[config.mk]
export PLATFORM = asap7
export DESIGN_NAME = state_decoder_flat
export DESIGN_NICKNAME = d
export VERILOG_FILES = /design/src/rtl/state_decoder_if.sv /design/src/rtl/state_decoder.sv /design/src/flat_wrapper.sv
export SDC_FILE = /design/constraint.sdc
export NUM_CORES = 1
export LEC_CHECK = 0
export BUFFER_PORTS_ARGS = -buffer_cell BUFx4_ASAP7_75t_R
export CAP_MARGIN = 20
export CORE_ASPECT_RATIO = 0.5
export CORE_UTILIZATION = 51
export CORNER = TC
export CTS_CLUSTER_DIAMETER = 10
export CTS_CLUSTER_SIZE = 12
export DETAILED_ROUTE_END_ITERATION = 6
export PLACE_DENSITY = 0.76
export SYNTH_ARGS = -nofsm -noshare
export SYNTH_HDL_FRONTEND = slang
export SYNTH_SLANG_ARGS = --single-unit
[constraint.sdc]
# times in ps, capacitances in fF
create_clock -name clk -period 270 [get_ports clk]
set_clock_uncertainty 15 [all_clocks]
set_input_delay 0 -clock clk [delete_from_list [all_inputs] [get_ports clk]]
set_output_delay 0 -clock clk [all_outputs]
set_load 2 [all_outputs]
[src/rtl/state_decoder_if.sv]
// state_decoder_if -- bundle between an FSM state observer and its consumer.
//
// Signals:
//   s          [2:0] observed state code of the 5-state sequence FSM
//   a_out            recovered FSM input bit (holds its value between pulses)
//   a_valid          one-cycle pulse qualifying a_out
//   err              one-cycle pulse on an illegal code or illegal transition
//   locked           high while the decoder is tracking the sequence
//   data       [7:0] last assembled byte of recovered bits (LSB first)
//   data_valid       one-cycle pulse when data is updated
//   err_cnt    [3:0] saturating error count (0 when the counter is not built)
//
// Handshake: there is no back-pressure. Every *_valid / err output is a
// single-cycle pulse that qualifies its payload in the cycle it is high; the
// consumer must sample on that cycle, and the payload holds its last value
// afterwards.
//
// Modports: master drives s and observes the results; slave is the decoder.
interface state_decoder_if;
    logic [2:0] s;
    logic       a_out;
    logic       a_valid;
    logic       err;
    logic       locked;
    logic [7:0] data;
    logic       data_valid;
    logic [3:0] err_cnt;

    modport master (
        output s,
        input  a_out, a_valid, err, locked, data, data_valid, err_cnt
    );

    modport slave (
        input  s,
        output a_out, a_valid, err, locked, data, data_valid, err_cnt
    );
endinterface

[src/rtl/state_decoder.sv]
// state_decoder -- recovers the input bit stream of a 5-state sequence FSM
// from its observed state codes, and packs the bits into bytes.
//
// The observed FSM walks codes 2,4,1,6,7. Only transitions leaving 4 or 7
// depend on the FSM input, so those are the only ones that yield a bit:
//   2->4, 1->6, 6->7 : no bit      4->1 : 1    4->6 : 0
//   7->4 : 1         7->2 : 0      anything else (incl. repeats) : illegal
//
// The decoder HUNTs for any legal code to lock on, then TRACKs pairs of
// consecutive codes. An illegal pair drops back to HUNT, pulses err and
// discards the partially assembled byte.
//
// Ports:
//   clk   clock, rising edge
//   res   asynchronous active-low reset
//   bus   state_decoder_if.slave (s in; a_out, a_valid, err, locked, data,
//         data_valid, err_cnt out). All outputs are registered.
//
// Build option: define STATE_DECODER_ERRCNT_EN to build the 4-bit
// saturating error counter; otherwise err_cnt is tied to 0.
module state_decoder (
    input  logic                  clk,
    input  logic                  res,
    state_decoder_if.slave        bus
);

    typedef enum logic {
        HUNT  = 1'b0,
        TRACK = 1'b1
    } state_t;

    state_t     state;
    logic [2:0] prev;
    logic [2:0] cnt;
    logic [6:0] partial;     // bits 0..6 of the byte being assembled
    logic       a_out_q;
    logic       a_valid_q;
    logic       err_q;
    logic [7:0] data_q;
    logic       data_valid_q;

    // Pair decode
    logic code_legal;
    logic pair_ok;
    logic bit_en;
    logic bit_val;
    logic pair_err;

    always_comb begin
        code_legal = 1'b0;
        pair_ok    = 1'b0;
        bit_en     = 1'b0;
        bit_val    = 1'b0;
        case (bus.s)
            3'd1, 3'd2, 3'd4, 3'd6, 3'd7: code_legal = 1'b1;
            default:                      code_legal = 1'b0;
        endcase
        // Octal literal: first digit is prev, second is the new code.
        case ({prev, bus.s})
            6'o24, 6'o16, 6'o67: pair_ok = 1'b1;
            6'o41: begin pair_ok = 1'b1; bit_en = 1'b1; bit_val = 1'b1; end
            6'o46: begin pair_ok = 1'b1; bit_en = 1'b1; bit_val = 1'b0; end
            6'o74: begin pair_ok = 1'b1; bit_en = 1'b1; bit_val = 1'b1; end
            6'o72: begin pair_ok = 1'b1; bit_en = 1'b1; bit_val = 1'b0; end
            default: begin
                pair_ok = 1'b0;
                bit_en  = 1'b0;
                bit_val = 1'b0;
            end
        endcase
        pair_err = (state == TRACK) && !pair_ok;
    end

    always_ff @(posedge clk or negedge res) begin
        if (!res) begin
            state        <= HUNT;
            prev         <= 3'd0;
            cnt          <= 3'd0;
            partial      <= 7'd0;
            a_out_q      <= 1'b0;
            a_valid_q    <= 1'b0;
            err_q        <= 1'b0;
            data_q       <= 8'h00;
            data_valid_q <= 1'b0;
        end else begin
            // Pulses default low every cycle.
            a_valid_q    <= 1'b0;
            err_q        <= 1'b0;
            data_valid_q <= 1'b0;
            case (state)
                HUNT: begin
                    // Illegal codes are simply ignored while hunting.
                    if (code_legal) begin
                        prev  <= bus.s;
                        state <= TRACK;
                    end
                end
                TRACK: begin
                    if (pair_ok) begin
                        prev <= bus.s;
                        if (bit_en) begin
                            a_valid_q <= 1'b1;
                            a_out_q   <= bit_val;
                            if (cnt == 3'd7) begin
                                // 8th bit completes the byte; it goes straight
                                // into the MSB without passing through partial.
                                data_q       <= {bit_val, partial};
                                data_valid_q <= 1'b1;
                                cnt          <= 3'd0;
                            end else begin
                                partial[cnt] <= bit_val;
                                cnt          <= cnt + 3'd1;
                            end
                        end
                    end else begin
                        // Clearing cnt is enough to discard the partial byte:
                        // every position is rewritten before it is used again.
                        err_q <= 1'b1;
                        state <= HUNT;
                        cnt   <= 3'd0;
                    end
                end
                default: state <= HUNT;
            endcase
        end
    end

`ifdef STATE_DECODER_ERRCNT_EN
    logic [3:0] err_cnt_q;

    // Counts on the same edge that raises err, so both appear together.
    always_ff @(posedge clk or negedge res) begin
        if (!res) begin
            err_cnt_q <= 4'd0;
        end else if (pair_err && (err_cnt_q != 4'd15)) begin
            err_cnt_q <= err_cnt_q + 4'd1;
        end
    end

    assign bus.err_cnt = err_cnt_q;
`else
    assign bus.err_cnt = 4'd0;
`endif

    assign bus.a_out      = a_out_q;
    assign bus.a_valid    = a_valid_q;
    assign bus.err        = err_q;
    assign bus.locked     = (state == TRACK);
    assign bus.data       = data_q;
    assign bus.data_valid = data_valid_q;

endmodule

[src/flat_wrapper.sv]
// flat-port wrapper written by rule: the top's interface ports become plain ports
module state_decoder_flat 
  (clk, res, bus_s, bus_a_out, bus_a_valid, bus_err, bus_locked, bus_data, bus_data_valid, bus_err_cnt);
  state_decoder_if bus_i ();
  input  logic clk;
  input  logic res;
  input wire logic [$bits(bus_i.s)-1:0] bus_s;
  output wire logic [$bits(bus_i.a_out)-1:0] bus_a_out;
  output wire logic [$bits(bus_i.a_valid)-1:0] bus_a_valid;
  output wire logic [$bits(bus_i.err)-1:0] bus_err;
  output wire logic [$bits(bus_i.locked)-1:0] bus_locked;
  output wire logic [$bits(bus_i.data)-1:0] bus_data;
  output wire logic [$bits(bus_i.data_valid)-1:0] bus_data_valid;
  output wire logic [$bits(bus_i.err_cnt)-1:0] bus_err_cnt;
  assign bus_i.s = bus_s;
  assign bus_a_out = bus_i.a_out;
  assign bus_a_valid = bus_i.a_valid;
  assign bus_err = bus_i.err;
  assign bus_locked = bus_i.locked;
  assign bus_data = bus_i.data;
  assign bus_data_valid = bus_i.data_valid;
  assign bus_err_cnt = bus_i.err_cnt;
  state_decoder u_core (.clk(clk), .res(res), .bus(bus_i));
endmodule
; Yosys cells after proc, flatten, opt, wreduce, memory -nomap -nowiden
; Cells that the tools add are included.
[word_totals]
output_inout_bits = 17
wordCells = 65
memories = 0
mem_bits_rw = 0
romBits = 0
ff_bits = 26
in_bits = 5
latchBits = 0
[op_classes]
n_reduce_logical = 10
muxes = 25
n_lt_le_gt_ge = 2
multipliers = 0
n_addsub = 1
shifts = 0
bitwise = 2
n_div = 0
eq_ne = 16
[ops]
columns = operator, n
row1 = $eq 6x6->1 const B, 5
row2 = $mux 1, 16
row3 = $mux 3, 5
row4 = $eq 3x3->1 const B, 4
row5 = $reduce_and 4->1, 2
row6 = $bwmux 7, 1
row7 = $reduce_or 7->1, 1
row8 = $eq 6x4->1 const B, 1
row9 = $eq 6x5->1 const B, 1
row10 = $pmux 3 s2, 1
row11 = $reduce_or 5->1, 1
row12 = $lt 3x4->1 const B, 1
row13 = $ne 2x2->1 const B, 2
row14 = $reduce_and 2->1, 2
row15 = $reduce_or 4->1, 1
row16 = $add 3x1->3 const B, 1
row17 = $demux 1 s3, 1
row18 = $eq 3x1->1 const B, 1
row19 = $eq 3x2->1 const B, 1
row20 = $ge 3x1->1 const B, 1
row21 = $reduce_and 3->1, 1
row22 = $ne 2x1->1 const B, 1
row23 = $not 1->1, 2
row24 = $pmux 1 s2, 1
row25 = 2 further kinds, 2

; Depth between registers and ports, before layout
; Gate-level depths: netlist (run 1).
[logic_depth]
depth_word = 6
depth_mapped = 8
mapped_depth_nobuf = 7

; Worst setup path after synthesis (run 1)
; No wires, ideal clock.
[synth_path]
path_type = reg-to-reg
start = register u_core.prev[0]
end = register u_core.partial[3]
period_less_slack_ps = 286.9
t_arrival_ps = 248.4
path_stages_with_launch = 6
t_required_ps = 231.5
path_slack_ps = -16.9
n_path_buf = 0
setup_time_ps = 23.5
path_cell_list = DFFASRHQNx1 OR4x2 NOR2x1 OAI21x1 OR4x2 AOI21x1
[synth_via]
elab_chain_len = 4
elab_cells_between_ends = 15
classes_between = eq/ne: 7 / mux: 4 / reduce/logical: 4
[synth_lines]
columns = item, line_no
row1 = from (decl), state_decoder.sv:33  ; logic [2:0] prev;
row2 = from (signal assigned), state_decoder.sv:94  ; prev <= bus.s;
row3 = from (signal assigned), state_decoder.sv:100  ; prev <= bus.s;
row4 = $eq 6x5->1 (tied with other cells), state_decoder.sv:59  ; case ({prev, bus.s})
row5 = $reduce_or 7->1 (no source line) (tied with other cells), --
row6 = $mux 1, state_decoder.sv:59
row7 = $reduce_and 4->1 (no source line) or $bwmux 7 (tied branches), --
row8 = "to (signal, indexed assignment)", state_decoder.sv:111  ; partial[cnt] <= bit_val;
row9 = to (decl), state_decoder.sv:35  ; logic [6:0] partial;
; Parallel ways exist; a longest one is shown, timed or not.
; A chain may end at the register's enable or synchronous reset.

; Worst setup path in the final report (run 1)
; Ends and elaborated chain as after synthesis.

==> flow_summary.json, run 1 <==
{
  "drc_errors": 0,
  "end_kind": "flop",
  "grt_pass1_wl_microns": 631,
  "worst_slew_margin_rel": 0.644,
  "vias": 1546,
  "seqPwrFrac": 0.386,
  "track_usage": 0.0680,
  "max-vdd-ir-drop_mv": 3.74,
  "die_area_sq_um": 71.6,
  "drv_slew": 0,
  "clk_latency_ps": 51,
  "grt_max_degree": 27,
  "powerDensity_mw_per_mm2": 14100,
  "clockPowerShare": 0.148,
  "portBuffers": 17,
  "worstPathMaxFanout": 5,
  "wl_m3_microns": 177,
  "synthDistinctLibCells": 30,
  "rows": 16,
  "n_fill_cell": 210,
  "wirelength_microns": 358,
  "cts_max_level": 1,
  "synth_area_sq_um": 20.7,
  "worst_pin_slew_ps": 114,
  "cts_tree": "built",
  "grt_pass1_vias": 1439,
  "maxCapViolCount": 0,
  "post-dp-hpwl_microns": 262,
  "drtAntennaViolNets": 0,
  "rsz0062_at_grt": "true",
  "ys_seq_area_frac": 0.476,
  "syn_to_final_growth_pct": 33.4,
  "num_antenna_cells": 0,
  "finalSetupViolCount": 20,
  "ios": 22,
  "synth_warnings": 1,
  "via_per_inst": 6.13,
  "critical_path.startpoint_type": "flop",
  "required_ps": 292,
  "crit_start": "u_core.prev[0]",
  "p_leak_nw": 24.3,
  "gr-total-overflow": 0,
  "violations": "negative setup slack",
  "p_total_w": 0.000390,
  "die_x_microns": 11.0,
  "worst_ep_arrival_time_ps": 303,
  "p_int_w": 0.000248,
  "die_h_microns": 6.51,
  "tns_ps": -115,
  "synth-seq-cells": 26,
  "status": "finished, violations left",
  "cts_num_sinks": 26,
  "async_reset_ff_frac": 1.00,
  "clockRootBuffer": "BUFx2",
  "synth_flop_cell": "DFFASRHQNx1",
  "avgSynthCellArea_sq_um": 0.141,
  "fmax_ghz": 3.57,
  "layout-drive-gt1-share": 0.391,
  "path_clk_slew_ps": 43,
  "p_switching_w": 0.000142,
  "finalWorstSetupSlack_ps": -10.4,
  "min_period_over_period": 1.04,
  "hold_path.class": "in2reg",
  "netlist_instances": 147,
  "core_sq_um": 38.7,
  "gp_congestion": 0.506,
  "min_period_ps": 280,
  "initial_core_util": 0.535,
  "pwr-share-comb": 0.466,
  "min_from": "bus_s[0]",
  "avgRoutedWirePerCell_microns": 1.42,
  "sw_frac_of_total": 0.365,
  "r2r-start": "u_core.prev[0]",
  "first_iter_violations": 46,
  "first_pass_iters": 2,
  "cts_buffer_depth": 2,
  "fin_nets": 226,
  "wl_m2_microns": 146,
  "final_hold_viol_count": 0,
  "m4_length_microns": 23,
  "path_class": "reg2reg",
  "cts_buffers": 3
}
==> Yosys cell counts, types with 4 or more instances <==
master	instances	area (sq um)
NOR2x1	5	0.437
AOI21x1	12	1.40
OR4x2	8	0.933
AO21x1	6	0.525
OAI21x1	5	0.583
INVx1	22	0.962
AND4x1	4	0.408
BUFx2	7	0.510
OA21x2	5	0.510
DFFASRHQNx1	26	9.86
NAND2x1	4	0.350
OR3x1	6	0.525
AND3x1	14	1.22
==> routing by layer <==
metal  vias to the layer above  track usage  part of all wire
M1                         607            -                 -
M2                         847        0.147              0.41
M3                          82        0.142              0.49
M4                          10       0.0201             0.064
M5                           0       0.0227             0.028
M6                           0            0                 0
M7                           -            0                 0
==> layout make-up <==
class / count / area [sq um] / area share
repair buffers: 52 / 4.97 / 0.180
well taps: 32 / 0.933 / 0.0338
clock buffers: 4 / 0.394 / 0.0143
flip-flops and latches: 26 / 9.86 / 0.357
inverters: 26 / 1.28 / 0.0465
tie cells: 30 / 1.31 / 0.0475
multi-input cells: 82 / 8.86 / 0.321
==> through the flow <==
stage	instances	cell area, sq um	hold WS [ps]	utilization	setup slack, ps
6_report	252	27.6	8.11	0.713	-10.4
5_1_grt	252	27.6	6.87	0.713	-17.2
4_1_cts	250	27.2	6.97	0.703	-10.2
3_5_place_dp	234	25.7	-1.13	0.663	-11.7
3_3_place_gp	234	25.7	-1.49	0.663	-5.85
2_1_floorplan	175	22.0	-36.2	-	-12.8
==> placed cells by master, fill, tap and decap left out, drive strengths merged <==
| cell type | instances |
|---|---|
| INV | 26 |
| TIELO | 4 |
| OR2 | 2 |
| AND3 | 14 |
| DFFASRHQN | 26 |
| AOI211 | 1 |
| XNOR2 | 1 |
| NAND2 | 5 |
| TIEHI | 26 |
| NOR2 | 5 |
| OA21 | 5 |
| AOI21 | 12 |
| AO21 | 6 |
| OR4 | 9 |
| AND5 | 1 |
| AND4 | 6 |
| OAI21 | 6 |
| OR3 | 6 |
| BUF | 56 |
| OAI22 | 2 |
| OA211 | 1 |
==> state kept, by name, summed over array words and instances (netlist names) <==
name / count
u_core.bus.err: 1
u_core.bus.a_out: 1
u_core.bus.data: 8
u_core.bus.locked: 1
u_core.partial: 7
u_core.bus.a_valid: 1
u_core.prev: 3
u_core.cnt: 3
u_core.bus.data_valid: 1
==> final timing paths <==
kind	endpoint	slack [ps]	cells after the start
max	u_core.partial[3]	-10	6
min	u_core.prev[0]	8	5
min in group asynchronous	u_core.bus.data[5]	12	5
max reg2reg	u_core.partial[3]	-10	6
min reg2reg	u_core.partial[4]	38	1
max in group asynchronous	u_core.cnt[0]	196	5
==> power by group through the flow <==
stage	Clock [W]	Combinational (W)	Sequential [W]
CTS	0.0000583	0.000175	0.000151
floorplan	0	0.000108	0.000155
global placement	0	0.000159	0.000154
global route	0.0000623	0.000190	0.000153
finish	0.0000577	0.000182	0.000151
detailed placement	0	0.000161	0.000155
==> worst max-delay path: stages, from the launching register on <==
cell	delay, ps
DFFASRHQNx1	80
OR4x2	51
NOR2x2	18
BUFx3	21
OAI21x1	15
OR4x2	52
AOI21x1	14
==> logic make-up (layout without fill, tap and decap cells) <==
logic type      count (synthesis)  in the layout  share of synthesized area
compound gates                 32             33                      0.174
other cells                     2             30                    0.00423
xor+xnor                        1              1                    0.00775
simple gates                   48             48                      0.226
flops                          26             26                      0.476
buf+inv                        38             82                      0.112
==> repair_timing <==
action / CTS / global route
cloned: 1 / 0
setup endpoints to repair: 22 / 22
endpoints found under the hold margin: 29 / 0
resized for setup: 5 / 3
hold buffers: 8 / 0
setup buffers: 3 / 3
pin swaps: 9 / 13
Power figures use the tool's default switching activity.
==> inputs of run 2 (changes only) <==
--- a/config.mk
+++ b/config.mk
@@ -16,2 +16,3 @@
 export PLACE_DENSITY = 0.76
+export SKIP_LAST_GASP = 1
 export SYNTH_ARGS = -nofsm -noshare
==> constraint.sdc (replaced) <==
# times in ps, capacitances in fF
create_clock -name clk -period 270 [get_ports clk]
set_clock_uncertainty 15 [all_clocks]
set_input_delay 54 -clock clk [delete_from_list [all_inputs] [get_ports clk]]
set_output_delay 54 -clock clk [all_outputs]
set_load 2 [all_outputs]
==> run 2 against run 1 <==
Net effect: the run still ends with negative setup slack unresolved; flip-flop and latch count did not move; clock power fell by 16%; sequential share of layout area rose by 1.0 points; count of clock-buffer cells in the layout fell by 1; critical path depth rose by 2; sequential power barely moved; worst hold slack got worse by 5.3 ps; final cell count fell by 2.8%; die area did not move; design area fell by 2.9%; total power fell by 1.8%; critical path type unchanged; largest power group unchanged; highest routed layer unchanged.
==> flow_summary.json, run 2 (same netlist as run 1, synthesis figures left out) <==
{
  "status": "finished, violations left",
  "violations": "negative setup slack",
  "grt_pass1_vias": 1470,
  "drv_slew": 0,
  "core_sq_um": 38.7,
  "cpMaxStageDelayCell": "DFFASRHQNx1",
  "wl_m3_microns": 207,
  "rsz0062_at_grt": "true",
  "critPathTopFamily": "simple AND/OR/NAND/NOR gates",
  "first_iter_violations": 19,
  "post-dp-hpwl_microns": 278,
  "path_clk_slew_ps": 45,
  "track_usage": 0.0717,
  "place_ws_ps": -34.0,
  "worst_pin_slew_ps": 109,
  "finalWorstSetupSlack_ps": -12.0,
  "gp_congestion": 0.512,
  "drc_errors": 0,
  "tns_ps": -95.9,
  "worstPathMaxFanout": 3,
  "fin_nets": 219,
  "initial_core_util": 0.535,
  "finalSetupViolCount": 18,
  "clockRootBuffer": "BUFx2",
  "clk_latency_ps": 52,
  "final_cell_mix": "DFFASRHQNx1, TIEHIx1, BUFx3, INVx1, BUFx4",
  "layout-drive-gt1-share": 0.366,
  "vias": 1541,
  "cts_max_level": 1,
  "p_leak_nw": 22.7,
  "slowest_delay_ps": 76,
  "portBuffers": 17,
  "cts_buffers": 3,
  "wirelength_microns": 386,
  "ios": 22,
  "gr-total-overflow": 0,
  "m4_length_microns": 34,
  "crit_buf_inv": 3,
  "fin_hold_ws_ps": 2.78,
  "rows": 16,
  "end_kind": "flop",
  "die_x_microns": 11.0,
  "avgRoutedWirePerCell_microns": 1.58,
  "cts_tree": "built",
  "powerDensity_mw_per_mm2": 14300,
  "dpl-instance-area_sq_um": 25.4,
  "path_class": "reg2reg",
  "required_ps": 310,
  "max-vdd-ir-drop_mv": 3.53,
  "fmax_ghz": 3.55,
  "drtAntennaViolNets": 0,
  "critical_path.startpoint_type": "flop",
  "finalInstanceArea_sq_um": 26.8,
  "largest_reg_flops": 8,
  "first_pass_iters": 2,
  "cts_buffer_depth": 2,
  "grt_pass1_wl_microns": 657,
  "worst_slew_margin_rel": 0.659,
  "hold_path.class": "in2async",
  "min_period_ps": 282,
  "wl_m2_microns": 132,
  "final_hold_viol_count": 0,
  "fin_util": 0.693,
  "cts_num_sinks": 26,
  "syn_to_final_growth_pct": 29.6,
  "via_per_inst": 6.29,
  "grt_max_degree": 27,
  "die_h_microns": 6.51,
  "die_area_sq_um": 71.6,
  "maxCapViolCount": 0,
  "path_cells": "BUFx3 > BUFx6f > AND3x1 > OA21x2 > OR4x2 > BUFx6f > AND3x1 > AO21x1",
  "min_period_over_period": 1.04,
  "worst_ep_arrival_time_ps": 322,
  "num_antenna_cells": 0
}
[run 2: changes by cell type in the layout (fill, tap and decap cells not counted)]
| cell | change |
|---|---|
| BUFx6f | -2 |
| NAND2x2 | +1 |
| AND5x2 | -1 |
| BUFx8 | -1 |
| AND5x1 | +1 |
| BUFx2 | -7 |
| OA211x2 | +1 |
| INVx2 | -1 |
| INVx3 | +1 |
| INVx4 | +1 |
[run 2: through the flow]
stage	power (W)	std cells
floorplan	0.000263	175
global placement	0.000313	232
detailed placement	0.000316	232
CTS	0.000377	244
global route	0.000397	245
finish	0.000383	245
[run 2: power by group]
part / leakage (nW) / switching [W] / internal [W]
clock: 0.281 / 0.0000355 / 0.0000132
sequential: 4.84 / 0.0000183 / 0.000131
combinational: 17.6 / 0.0000904 / 0.0000950
[run 2: final timing paths]
| check | start | endpoint | slack (ps) | cells past startpoint |
|---|---|---|---|---|
| min in group clk | bus_s[0] | u_core.prev[0] | 25 | 3 |
| hold / removal | res | u_core.prev[2] | 3 | 2 |
| max in group asynchronous | res | u_core.partial[1] | 213 | 2 |
| hold reg to reg | u_core.partial[4] | u_core.partial[4] | 37 | 1 |
| setup / recovery | u_core.prev[0] | u_core.prev[1] | -12 | 8 |
| setup reg to reg | u_core.prev[0] | u_core.prev[1] | -12 | 8 |
[run 2: area by class of cell]
cell class | count | area (sq um)
Clock buffer | 3 | 0.219
Clock inverter | 1 | 0.0729
Fill cell | 225 | 11.9
Inverter | 26 | 1.31
Multi-Input combinational cell | 84 | 8.95
Sequential cell | 26 | 9.86
Tap cell | 32 | 0.933
Tie cell | 30 | 1.31
Timing Repair Buffer | 43 | 4.17
[run 2: per-layer routing]
layer | global-route usage | vias to the layer above | part of all wire
M7 | 0 | - | 0
M6 | 0 | 0 | 0
M5 | 0.0221 | 0 | 0.028
M4 | 0.0218 | 10 | 0.088
M3 | 0.160 | 84 | 0.54
M2 | 0.146 | 850 | 0.34
M1 | - | 597 | -
[run 2: timing repair]
action,4_1_cts,5_1_grt
setup buffers,4,2
endpoints found under the setup margin,21,24
pin swaps,18,10
hold buffers,1,0
gates cloned,3,0
resized for setup,4,5
hold endpoints to repair,26,0
==> inputs of run 3 (changes only) <==
--- a/config.mk
+++ b/config.mk
@@ -15,3 +15,3 @@
 export DETAILED_ROUTE_END_ITERATION = 6
-export PLACE_DENSITY = 0.76
+export PLACE_DENSITY = 0.78
 export SKIP_LAST_GASP = 1
--- a/constraint.sdc
+++ b/constraint.sdc
@@ -5,2 +5,2 @@
 set_output_delay 54 -clock clk [all_outputs]
-set_load 2 [all_outputs]
+set_load 5 [all_outputs]
==> run 3 against run 2 <==
Net effect: the flow still finishes with violations (negative setup slack); final cell count is 1.6% lower; total power shrank 0.68%; core utilization fell by 1.1 points; wire length is 7.8% lower; non-clock buffer count decreased by 4; global-route usage decreased by 0.80 points; worst hold slack better by 0.87 ps; setup slack gained 6.8 ps; register-to-register slack better by 7 ps; largest power group unchanged.
==> flow_summary.json, run 3 (same netlist as run 1, synthesis figures left out) <==
{
  "cts_buffer_depth": 2,
  "tns_ps": -19.1,
  "hold_path.class": "in2async",
  "die_x_microns": 11.0,
  "place_ws_ps": -32.4,
  "grt_max_degree": 27,
  "worst_pin_slew_ps": 113,
  "drc_errors": 0,
  "drv_slew": 0,
  "fin_util": 0.682,
  "die_h_microns": 6.51,
  "violations": "negative setup slack",
  "cts_buffers": 3,
  "crit_top_cell": "OR4x2",
  "num_antenna_cells": 0,
  "syn_to_final_growth_pct": 27.6,
  "n_fill_cell": 215,
  "initial_core_util": 0.535,
  "max-vdd-ir-drop_mv": 3.31,
  "first_iter_violations": 31,
  "cts_num_sinks": 26,
  "worst_ep_arrival_time_ps": 294,
  "grt_pass1_vias": 1453,
  "die_area_sq_um": 71.6,
  "path_clk_slew_ps": 44,
  "required_ps": 289,
  "r2r-start": "u_core.prev[1]",
  "rsz0062_at_grt": "true",
  "powerDensity_mw_per_mm2": 14400,
  "drtAntennaViolNets": 0,
  "maxCapViolCount": 0,
  "p_leak_nw": 22.0,
  "critical_path.startpoint_type": "flop",
  "cpMaxStageDelayCell": "DFFASRHQNx1",
  "clk_latency_ps": 51,
  "crit_start": "u_core.prev[1]",
  "fin_cells": 241,
  "rows": 16,
  "wirelength_microns": 356,
  "path_cells": "OR4x2 > NOR2x2 > OAI21x1 > OR4x2 > AOI21x1",
  "post-dp-hpwl_microns": 270,
  "largest_reg_flops": 8,
  "grt_pass1_wl_microns": 600,
  "worst_slew_margin_rel": 0.648,
  "portBuffers": 17,
  "final_cell_mix": "DFFASRHQNx1, TIEHIx1, INVx1, BUFx3, BUFx4",
  "gp_congestion": 0.516,
  "via_per_inst": 6.15,
  "ios": 22,
  "end_kind": "flop",
  "finalWorstSetupSlack_ps": -5.17,
  "track_usage": 0.0638,
  "worstPathMaxFanout": 6,
  "final_hold_viol_count": 0,
  "cts_max_level": 1,
  "status": "finished, violations left",
  "path_class": "reg2reg",
  "m4_length_microns": 35,
  "fin_nets": 215,
  "fmax_ghz": 3.63,
  "clockRootBuffer": "BUFx2",
  "core_sq_um": 38.7,
  "gr-total-overflow": 0,
  "avgRoutedWirePerCell_microns": 1.48,
  "layout-drive-gt1-share": 0.354,
  "first_pass_iters": 2,
  "finalSetupViolCount": 7,
  "numPlacedInstances": 232,
  "min_period_ps": 275,
  "wl_m3_microns": 175,
  "vias": 1481,
  "slowest_delay_ps": 76,
  "cts_tree": "built",
  "wl_m2_microns": 135,
  "min_period_over_period": 1.02
}
## run 3: where the power goes
group	leakage [nW]	switching, W	internal, W
clock	0.281	0.0000348	0.0000132
sequential	4.84	0.0000191	0.000131
combinational	16.9	0.0000972	0.0000854
total	22.0	0.000151	0.000229
## run 3: final timing paths
kind / to / slack (ps) / cells past startpoint
setup / recovery: u_core.partial[6] / -5 / 5
hold / removal: u_core.bus.a_out / 4 / 2
setup reg to reg: u_core.partial[6] / -5 / 5
hold reg to reg: u_core.partial[4] / 38 / 1
max in group asynchronous: u_core.bus.data[7] / 211 / 2
min in group clk: u_core.prev[0] / 27 / 3
## run 3: repair_timing
action,4_1_cts,5_1_grt
endpoints found under the setup margin,19,22
resized for setup,3,2
pin swaps,2,12
gates cloned,0,3
setup buffers,0,1
hold endpoints to repair,26,0
hold buffers,1,0
## run 3: cell type report
type,instances,area [sq um],share of cell area
flip-flops and latches,26,9.86,0.373
multi-input cells,84,8.95,0.339
repair buffers,39,3.76,0.142
inverters,26,1.31,0.0497
tie cells,30,1.31,0.0497
well taps,32,0.933,0.0353
clock buffers,3,0.219,0.00828
clock inverters,1,0.0729,0.00276
## run 3: worst max-delay path, delay by kind of cell, from the launching register on
family | cells | cell delay [ps]
DFF | 1 | 76
AOI/OAI and AO/OA | 2 | 40
and+or+nand+nor | 3 | 126
## run 3: routing by layer
metal | vias to the layer above | share of wire | global-route usage
M1 | 589 | - | -
M2 | 796 | 0.38 | 0.139
M3 | 88 | 0.49 | 0.130
M4 | 8 | 0.098 | 0.0235
M5 | 0 | 0.028 | 0.0209
M6 | 0 | 0 | 0
M7 | - | 0 | 0
## run 3: per-stage QoR
stage	cell area (sq um)	power [W]	hold WS (ps)
floorplan	22.2	0.000273	17.8
global placement	25.5	0.000327	41.0
detailed placement	25.5	0.000329	41.4
CTS	25.9	0.000377	4.81
global route	26.4	0.000395	3.22
finish	26.4	0.000380	3.66
